## src/rtl/game_over_check_pkg.sv

```systemverilog
// Shared definitions for the colour-flood game: board geometry, step budget,
// colour codes and the checker's state encoding.
package game_over_check_pkg;

    localparam int DEF_GRID_W    = 14;
    localparam int DEF_GRID_H    = 14;
    localparam int DEF_MAX_STEPS = 25;

    localparam logic [2:0] COL_BLUE  = 3'b001;
    localparam logic [2:0] COL_ROSE  = 3'b101;
    localparam logic [2:0] COL_CYAN  = 3'b011;
    localparam logic [2:0] COL_WHITE = 3'b111;

    typedef enum logic [1:0] {
        ST_IDLE = 2'd0,
        ST_SCAN = 2'd1,
        ST_DONE = 2'd2
    } state_t;

endpackage

```

## src/rtl/game_over_check.sv

```systemverilog
// Game-over checker: scans the board RAM once per check request and reports
// whether the board is uniform (win) or the step budget is used up (lose).
module game_over_check
    import game_over_check_pkg::*;
#(
    parameter int GRID_W    = DEF_GRID_W,
    parameter int GRID_H    = DEF_GRID_H,
    parameter int ADDR_W    = 8,
    parameter int STEP_W    = 5,
    parameter int MAX_STEPS = DEF_MAX_STEPS
) (
    input  logic              clk,
    input  logic              resetn,
    input  logic              clear,
    input  logic              check,
    input  logic [STEP_W-1:0] steps,
    output logic [ADDR_W-1:0] rd_addr,
    output logic              rd_en,
    input  logic [2:0]        rd_data,
    output logic              doneCheck,
    output logic              gameOver,
    output logic              win,
    output state_t            o_dbg_state
);

    localparam int                N          = GRID_W * GRID_H;
    localparam logic [ADDR_W-1:0] LAST_ADDR  = ADDR_W'(N - 1);
    localparam logic [STEP_W-1:0] STEP_LIMIT = STEP_W'(MAX_STEPS);

    state_t              r_state;
    logic [STEP_W-1:0]   r_steps;
    logic [2:0]          r_ref;
    logic [ADDR_W-1:0]   r_rd_addr;
    logic                r_rd_en;
    logic [ADDR_W-1:0]   r_cmp_addr;
    logic                r_cmp_vld;
    logic                r_done;
    logic                r_game_over;
    logic                r_win;

    wire w_cmp_first = (r_cmp_addr == '0);
    wire w_cmp_last  = (r_cmp_addr == LAST_ADDR);
    wire w_match     = (rd_data == r_ref);

    // r_cmp_addr/r_cmp_vld trail the address by one edge so they tag the word
    // the 1-cycle RAM is returning on rd_data right now.
    always_ff @(posedge clk or negedge resetn) begin
        if (!resetn) begin
            r_state     <= ST_IDLE;
            r_steps     <= '0;
            r_ref       <= '0;
            r_rd_addr   <= '0;
            r_rd_en     <= 1'b0;
            r_cmp_addr  <= '0;
            r_cmp_vld   <= 1'b0;
            r_done      <= 1'b0;
            r_game_over <= 1'b0;
            r_win       <= 1'b0;
        end else if (clear) begin
            r_state     <= ST_IDLE;
            r_rd_en     <= 1'b0;
            r_cmp_vld   <= 1'b0;
            r_done      <= 1'b0;
            r_game_over <= 1'b0;
            r_win       <= 1'b0;
        end else begin
            case (r_state)
                ST_IDLE: begin
                    r_done    <= 1'b0;
                    r_cmp_vld <= 1'b0;
                    if (check) begin
                        r_steps     <= steps;
                        r_rd_addr   <= '0;
                        r_rd_en     <= 1'b1;
                        r_game_over <= 1'b0;
                        r_win       <= 1'b0;
                        r_state     <= ST_SCAN;
                    end
                end
                ST_SCAN: begin
                    r_cmp_vld  <= r_rd_en;
                    r_cmp_addr <= r_rd_addr;
                    if (r_rd_en) begin
                        if (r_rd_addr == LAST_ADDR) r_rd_en <= 1'b0;
                        else r_rd_addr <= r_rd_addr + ADDR_W'(1);
                    end
                    if (r_cmp_vld) begin
                        if (w_cmp_first) r_ref <= rd_data;
                        if (!w_cmp_first && !w_match) begin
                            r_win       <= 1'b0;
                            r_game_over <= (r_steps >= STEP_LIMIT);
                            r_rd_en     <= 1'b0;
                            r_cmp_vld   <= 1'b0;
                            r_done      <= 1'b1;
                            r_state     <= ST_DONE;
                        end else if (w_cmp_last) begin
                            r_win       <= 1'b1;
                            r_game_over <= 1'b1;
                            r_rd_en     <= 1'b0;
                            r_cmp_vld   <= 1'b0;
                            r_done      <= 1'b1;
                            r_state     <= ST_DONE;
                        end
                    end
                end
                ST_DONE: begin
                    r_rd_en <= 1'b0;
                    if (!check) begin
                        r_done  <= 1'b0;
                        r_state <= ST_IDLE;
                    end
                end
                default: begin
                    r_rd_en <= 1'b0;
                    r_done  <= 1'b0;
                    r_state <= ST_IDLE;
                end
            endcase
        end
    end

    assign rd_addr     = r_rd_addr;
    assign rd_en       = r_rd_en;
    assign doneCheck   = r_done;
    assign gameOver    = r_game_over;
    assign win         = r_win;
    assign o_dbg_state = r_state;

endmodule

```

## config.mk

```make
export PLATFORM = ihp-sg13g2
export DESIGN_NAME = game_over_check
export DESIGN_NICKNAME = d
export VERILOG_FILES = /design/src/rtl/game_over_check_pkg.sv /design/src/rtl/game_over_check.sv
export SDC_FILE = /design/constraint.sdc
export NUM_CORES = 1
export LEC_CHECK = 0
export BUFFER_PORTS_ARGS = -buffer_cell sg13g2_buf_2
export CAP_MARGIN = 5
export CORE_MARGIN = 22
export CORE_UTILIZATION = 50
export CTS_BUF_LIST = sg13g2_buf_2
export DETAILED_ROUTE_END_ITERATION = 12
export MAX_ROUTING_LAYER = Metal4
export PLACE_DENSITY = 0.88
export SYNTH_ARGS = -nofsm -noshare
export SYNTH_HDL_FRONTEND = slang
export SYNTH_SLANG_ARGS = --single-unit
```

## constraint.sdc

```tcl
create_clock -name clk -period 1 [get_ports clk]
set_input_delay 0.2 -clock clk [delete_from_list [all_inputs] [get_ports clk]]
set_output_delay 0.2 -clock clk [all_outputs]
set_load 0.03 [all_outputs]
```

---- After elaboration in Yosys (flattened, before gate mapping) ----
Index checks and enable logic that the tools add are counted.
operators by class
  bitwise logic cells ..................... 1
  reduce and logical (&&, ||, !) cells .... 14
  add/sub/neg operators ................... 1
  magnitude comparators ................... 1
  muxes and demuxes ....................... 39
  eq/ne operators ......................... 12
operators with widths
  cell                 count
  $mux 8               3
  $mux 1               23
  $eq 8x8->1 const B   2
  $pmux 8 s2           1
  $mux 2               6
  $reduce_and 4->1     3
  $pmux 1 s2           5
  $ne 3x3->1 const B   3
  $add 8x1->8 const B  1
  $logic_not 8->1      1
  $ne 2x2->1 const B   3
  $pmux 2 s3           1
  $reduce_and 3->1     2
  $ge 5x5->1 const B   1
  $reduce_and 5->1     1
  $ne 4x4->1 const B   1
  $eq 3x3->1           1
  $reduce_bool 3->1    1
  $eq 2x1->1 const B   1
  $eq 2x2->1 const B   1
  $logic_not 1->1      2
  $logic_not 2->1      1
  $reduce_and 2->1     1
  $reduce_bool 2->1    1
  other kinds (2)      2
storage, ports and cells
  flip-flop bits (word level) ............. 31
  input port bits ......................... 12

---- Depth between registers and ports, before layout ----
Gate-level depths: netlist of run 1.
  word-level depth ........................ 8
  depth in mapped cells ................... 7
  depth with buffers taken out ............ 5

---- Worst setup path after synthesis of run 1 ----
No wires, ideal clock.
  path kind ............................... flip-flop to flip-flop
  start point ............................. reg r_state[0], in the netlist o_dbg_state[0]
  end point ............................... reg r_rd_addr[3], in the netlist rd_addr[3]
  cell stages (with the launch flop) ...... 7
  path buffers ............................ 1
  arrival ................................. 0.996 ns
  clock period less this slack ............ 1.118 ns
  slack ................................... -0.118 ns
  setup time .............................. 0.122 ns
  cell sequence ........................... dfrbpq_1 nor2b_2 and3_1 buf_2 nand3_1 xor2_1 nor2_1
on the way
  longest elaborated chain between the ends .. 3
RTL lines
  what                                                                     line                   RTL
  from (decl)                                                              game_over_check.sv:30  state_t r_state;
  from (signal assigned)                                                   game_over_check.sv:49  r_state <= ST_IDLE;
  from (signal assigned)                                                   game_over_check.sv:60  r_state <= ST_IDLE;
  from (signal assigned)                                                   game_over_check.sv:77  r_state <= ST_SCAN;
  $eq 2x1->1 / $logic_not 2->1 (equally long branches)                     game_over_check.sv:67  case (r_state)
  $ne 2x2->1 (no source line) / $reduce_bool 2->1 (equally long branches)  n/a
  $reduce_and 5->1 (no source line)                                        n/a
  to (signal assigned)                                                     game_over_check.sv:85  else r_rd_addr <= r_rd_addr + ADDR_W'(1);
  to (decl)                                                                game_over_check.sv:33  logic [ADDR_W-1:0] r_rd_addr;
Several ways; a longest one is shown, not always the timed one.
A chain may end at the register's enable or synchronous reset.

---- Worst setup path after layout of run 1 ----
  start point ............................. reg r_cmp_addr[0]
  end point ............................... reg r_win, in the netlist win
on the way
  longest elaborated chain between the ends .. 7
RTL lines
  what                    line                   RTL
  from (decl)             game_over_check.sv:35  logic [ADDR_W-1:0] r_cmp_addr;
  from (signal assigned)  game_over_check.sv:82  r_cmp_addr <= r_rd_addr;
  $logic_not 8->1         game_over_check.sv:41  wire w_cmp_first = (r_cmp_addr == '0);
  $logic_not 1->1         game_over_check.sv:89  if (!w_cmp_first && !w_match) begin
  $logic_and 1x1->1       game_over_check.sv:89
  $mux 1                  game_over_check.sv:89
  $mux 1                  game_over_check.sv:87  if (r_cmp_vld) begin
  $pmux 1 s2              game_over_check.sv:67
  $mux 1                  game_over_check.sv:59  end else if (clear) begin
  to (signal assigned)    game_over_check.sv:58  r_win <= 1'b0;
  to (signal assigned)    game_over_check.sv:65  r_win <= 1'b0;
  to (signal assigned)    game_over_check.sv:90  r_win <= 1'b0;
  to (decl)               game_over_check.sv:39  logic r_win;
Several ways; a longest one is shown, not always the timed one. The select of a mux whose other input is x is not followed.

==> flow_summary.yaml, run 1 <==
final_layout:
  fill_cells: 255
  areaGrowthSynthToFinish_pct: 24.4
  nNetsFinal: 219
  antenna_cells: 0
  drive_gt1_share_pct: 34.0
grt:
  grt_pass1_wl_mm: 8.37
  grt.total_usage_pct: 7.66
  antenna_found_initial: 0
  grt_max_degree: 9
  overflow: 0
  grt_pass1_vias: 1303
job:
  drv_cap: 0
die:
  tapCellCount: 0
  design.core.area_um2: 5270
  die-area_um2: 13900
  rows: 19
  io_pins: 26
  chipHeight_um: 118
  start_util_pct: 51.8
  die_w_um: 118
worst_hold_path:
  hold_depth: 2
  hp-class: "in2reg"
sta:
  hold_viol: 0
  slew_violations: 0
  maxSlewHeadroom_pct: 90.9
  fmax_mhz: 933
  finalCriticalPeriod_ns: 1.07
  worstMarginPinSlew_ns: 0.229
  setup_ws_ns: -0.0714
  finalSetupViolCount: 9
  drv_fanout: 0
  skew_ns: 0.0162
  hold_ws_ns: 0.160
  grt_setup_unrepaired: "yes"
  finalCritPeriodShare_pct: 107
status:
  violations: "setup timing"
  status: "finished with violations"
setup_path:
  rrSetupSlack_ns: -0.07
  crit_fanout: 5
  crit_start: "r_cmp_addr[0]"
  slowest_delay_ns: 0.22
  endpoint: "win"
  crit_path_end_kind: "flip-flop"
  crit_type: "reg2reg"
  cpMaxStageDelayCell: "dfrbpq_1"
  critPathTopFamily: "simple AND/OR/NAND/NOR gates"
  rr_endpoint: "win"
  r2r-start: "r_cmp_addr[0]"
  ff2ff_path_depth: 6
  path_depth: 6
  crit_arrival_ns: 1.20
  crit_path_start_kind: "flip-flop"
  cp_cell_sequence: "nor4_2, nand2_1, a21o_2, buf_1, and4_1, a21o_1"
  crit_required_ns: 1.12
  path_buf_inv: 1
synthesis:
  avgSynthCellArea_um2: 20.1
  yosysWarnings: 1
  synth_fp_nets: 148
  syn-cell-area_um2: 2730
  ys_seq_elements: 31
  ys_seq_area_share_pct: 55.6
  synth_cell_types: 29
  synthCells: 136
  dominantRegCellSynth: "dfrbpq_1"
power:
  vdd_drop_max_uv: 5160
  power_leakage_uw: 0.140
  power_density_nw_per_um2: 825
clock_network:
  cts_buffers: 9
  clk_latency_ns: 0.24
  clkSlewWorstSetupHoldPaths_ns: 0.06
  cts_tree: "done"
  clockBufferDepth: 2
  cts_htree_levels: 3
  cts.sinks: 31
  holdBufCountCts: 0
  cts_root_buffer: "buf_2"
routing:
  avgRoutedWirePerCell_um: 27.3
  wl_mm: 5.78
  dr_total_vias: 1362
  drt_iter0_markers: 69
  drc_errors: 0
  via_per_inst: 6.42
  final_antenna_net_count: 0
  drtPass1Iterations: 4
placement:
  io_buffer_count: 25
  gp_congestion: 0.647
  dp_hpwl_mm: 3.99
  dpl_worst_slack_ns: -0.0325
## metrics by stage
| step | util, % | power (µW) | TNS [ns] | instances | instance area (µm²) |
|---|---|---|---|---|---|
| 6_report | 64.5 | 2800 | -0.225 | 212 | 3400 |
| 5_1_grt | 64.5 | 2900 | -0.642 | 212 | 3400 |
| 4_1_cts | 62.3 | 2770 | -0.0416 | 201 | 3290 |
| 3_5_place_dp | 59.1 | 2200 | -0.143 | 182 | 3120 |
| 3_3_place_gp | 59.0 | 2180 | 0 | 181 | 3110 |
| 2_1_floorplan | - | 2060 | -0.0897 | 136 | 2760 |
## worst reg2reg max path: stages, from the launching register on
cell,delay (ns)
dfrbpq_1,0.22
nor4_2,0.18
nand2_1,0.11
a21o_2,0.17
buf_1,0.08
and4_1,0.09
a21o_1,0.10
## synth_stat cells, drive strengths merged (3+ instances only)
cell type / instances / area [µm²]
a21o: 3 / 38.1
a21oi: 6 / 59.9
and2: 5 / 47.2
and4: 3 / 43.5
buf: 3 / 63.5
dfrbpq: 31 / 1520
mux2: 16 / 292
nand2: 10 / 76.2
nand3: 8 / 72.6
nor2: 10 / 76.2
nor2b: 4 / 39.9
o21ai: 18 / 163
xnor2: 3 / 43.5
xor2: 3 / 43.5
## timing repair
item | in CTS | in global routing
setup buffers | 3 | 12
gates cloned | 0 | 0
resized for setup | 5 | 7
endpoints found under the setup margin | 8 | 17
pin swaps | 7 | 12
## flip-flops by register name, summed over array words and instances, names as in the netlist
signal,flops
doneCheck,1
gameOver,1
o_dbg_state,2
r_cmp_addr,8
r_cmp_vld,1
r_ref,3
r_steps,5
rd_addr,8
rd_en,1
win,1
## layer usage
layer	global-route usage, %	wire, µm	share of wire, %	vias up
Metal5	-	0	0	-
Metal2	14.9	3170	55	647
Metal4	0.138	322	5.6	0
Metal3	7.90	2290	40	63
Metal1	-	-	-	652
## worst min path at each step
| stage | to | slack, ns | from |
|---|---|---|---|
| after floorplan | o_dbg_state[1] | 0.25 | clear |
| after global placement | gameOver | 0.29 | gameOver |
| after detailed placement | gameOver | 0.29 | gameOver |
| after CTS | r_steps[3] | 0.15 | steps[3] |
| after global routing | r_steps[3] | 0.13 | steps[3] |
| final | r_steps[3] | 0.16 | steps[3] |
## layout make-up
class                   count  area [µm²]  share of cell area [%]
clock buffers              15         136                    4.00
clock inverters             1        5.44                   0.160
repair buffers             63         548                    16.1
flip-flops and latches     31        1540                    45.3
multi-input cells         100        1160                    34.2
inverters                   2        10.9                   0.320
## report_power, final
group          total (µW)  switching [µW]  internal [µW]
sequential           1860            52.2           1810
combinational         350             186            164
clock                 593             300            293
## placed cells by master (no fill, tap or decap), types with 2 or more instances in the layout
master     n
nor4_2     2
nor2_1     9
a21oi_1    2
and4_1     3
o21ai_1   18
xnor2_1    3
xor2_1     3
buf_1     32
a21o_1     2
nor3_1     2
mux2_1    15
dfrbpq_2  11
nand3_1    8
inv_1      3
nand4_1    2
buf_8      2
buf_2     43
a21oi_2    4
and2_1     4
nor2b_1    3
nand2_2    2
dfrbpq_1  20
nand2_1    8
## kinds of logic after synthesis
logic type	after synthesis	synth area share [%]
xor+xnor	6	3.19
compound gates	28	9.96
simple gates	50	17.9
buf+inv	5	2.72
flops	31	55.6
mux	16	10.7
No activity file was read; power rests on OpenSTA's default activity.
==> run 2: changes to the inputs <==
--- a/config.mk
+++ b/config.mk
@@ -12,7 +12,8 @@
 export CTS_BUF_LIST = sg13g2_buf_2
 export DETAILED_ROUTE_END_ITERATION = 12
 export MAX_ROUTING_LAYER = Metal4
-export PLACE_DENSITY = 0.88
+export PLACE_DENSITY = 0.86
+export SETUP_SLACK_MARGIN = 0.15
 export SYNTH_ARGS = -nofsm -noshare
 export SYNTH_HDL_FRONTEND = slang
 export SYNTH_SLANG_ARGS = --single-unit
==> constraint.sdc (replaced) <==
create_clock -name clk -period 1.2 [get_ports clk]
set_input_delay 0.24 -clock clk [delete_from_list [all_inputs] [get_ports clk]]
set_output_delay 0.24 -clock clk [all_outputs]
set_load 0.03 [all_outputs]
==> flow_summary.yaml, run 2 (same netlist as run 1, synthesis figures left out) <==
worst_hold_path:
  hp-class: "in2reg"
  hold_depth: 2
  hold_start: "clear"
  min_to: "r_cmp_vld"
die:
  io_pins: 26
  design.core.area_um2: 5270
  die-area_um2: 13900
  rows: 19
  chipHeight_um: 118
  tapCellCount: 0
  die_w_um: 118
  start_util_pct: 51.8
setup_path:
  cpMostUsedCell: "a21o_1"
  slowest_delay_ns: 0.20
  crit_path_end_kind: "flip-flop"
  ff2ff_path_depth: 5
  crit_arrival_ns: 1.17
  crit_type: "reg2reg"
  rrSetupSlack_ns: 0.16
  crit_path_start_kind: "flip-flop"
  crit_required_ns: 1.33
  cpMaxStageDelayCell: "dfrbpq_1"
  r2r-start: "r_cmp_addr[5]"
  rr_endpoint: "win"
  crit_fanout: 5
  cp_cell_sequence: "nor4_2, nand2_1, a21o_1, o21ai_1, a21o_1"
final_layout:
  layout_common_cells: "buf_2, dfrbpq_1, o21ai_1, mux2_1, buf_1"
  areaGrowthSynthToFinish_pct: 16.9
  antenna_cells: 0
  final_common_cell: "buf_2"
  utilization_pct: 60.6
  fill_cells: 276
  nNetsFinal: 199
  drive_gt1_share_pct: 32.3
clock_network:
  clockBufferDepth: 2
  clkSlewWorstSetupHoldPaths_ns: 0.06
  cts_tree: "done"
  cts_root_buffer: "buf_2"
  cts.sinks: 31
  clk_latency_ns: 0.24
  cts_buffers: 9
  cts_htree_levels: 3
sta:
  hold_viol: 0
  maxSlewHeadroom_pct: 90.8
  skew_ns: 0.0153
  finalSetupViolCount: 0
  fin_setup_tns_ns: 0
  finalCritPeriodShare_pct: 86.6
  grt_setup_unrepaired: "yes"
  fmax_mhz: 962
  slew_violations: 0
  worstMarginPinSlew_ns: 0.231
  drv_fanout: 0
  finalCriticalPeriod_ns: 1.04
routing:
  via_per_inst: 6.32
  wl_mm: 4.95
  drt_iter0_markers: 76
  drtPass1Iterations: 4
  drc_errors: 0
  final_antenna_net_count: 0
  avgRoutedWirePerCell_um: 25.8
  dr_total_vias: 1213
status:
  status: "finished clean"
job:
  drv_cap: 0
grt:
  antenna_found_initial: 0
  overflow: 0
  grt_pass1_vias: 1175
  grt_max_degree: 9
  grt.total_usage_pct: 6.93
  grt_pass1_wl_mm: 7.58
power:
  vdd_drop_max_uv: 5170
  power_leakage_uw: 0.147
  power_density_nw_per_um2: 714
placement:
  dp_hpwl_mm: 3.76
  gp_congestion: 0.621
  io_buffer_count: 25
==> run 2: changes by cell type in the layout (fill, tap and decap cells not counted), sizes merged <==
cell / before / now
buf: 78 / 58
==> run 2: final cells by class <==
class	count	area, µm²	area share [%]
Multi-Input combinational cell	100	1140	35.7
Clock buffer	15	136	4.26
Sequential cell	31	1530	48.0
Clock inverter	1	5.44	0.170
Timing Repair Buffer	43	368	11.5
Inverter	2	10.9	0.341
==> run 2: worst max-delay path, delay by kind of cell, from the launching register on <==
kind / cells / cell delay (ns)
AO/OA/AOI/OAI: 3 / 0.44
AND/OR/NAND/NOR: 2 / 0.31
flip-flops: 1 / 0.20
==> run 2: power breakdown <==
group          switching [µW]  internal (µW)
clock                     243            244
sequential               46.9           1510
combinational             126            113
total                     417           1870
==> run 2: how the worst max path moves through the flow <==
stage / start / to / cells after the start
after global routing: r_cmp_addr[5] / win / 5
final: r_cmp_addr[5] / win / 5
after detailed placement: clear / rd_addr[5] / 6
after global placement: clear / rd_addr[7] / 6
after floorplan: o_dbg_state[0] / rd_addr[3] / 6
after CTS: rd_addr[2] / rd_addr[7] / 4
==> run 2: routing by layer <==
layer | up-vias | GRT usage [%] | part of all wire, % | wire length, µm
Metal3 | 41 | 7.44 | 41 | 2040
Metal1 | 612 | - | - | -
Metal4 | 0 | 0.241 | 4.6 | 229
Metal2 | 560 | 12.9 | 54 | 2690
Metal5 | - | - | 0 | 0
==> run 2: what timing repair did <==
| action | in CTS | in global routing |
|---|---|---|
| setup buffers | 2 | 6 |
| gates cloned | 0 | 0 |
| gates resized for setup | 1 | 3 |
| endpoints found under the setup margin | 8 | 13 |
| pin swaps | 1 | 9 |
| hold buffers | 0 | 0 |
==> run 2: metrics by stage <==
stage                     power [µW]  setup WS [ns]  hold WS [ns]  cell area [µm²]  std cells
after CTS                       2290          0.156         0.171             3140        186
after global placement          1790          0.138         0.293             2980        168
after global routing            2360          0.115         0.163             3200        192
final                           2280          0.161         0.184             3200        192
after floorplan                 1720          0.165         0.293             2740        136
after detailed placement        1800         0.0797         0.292             2980        168
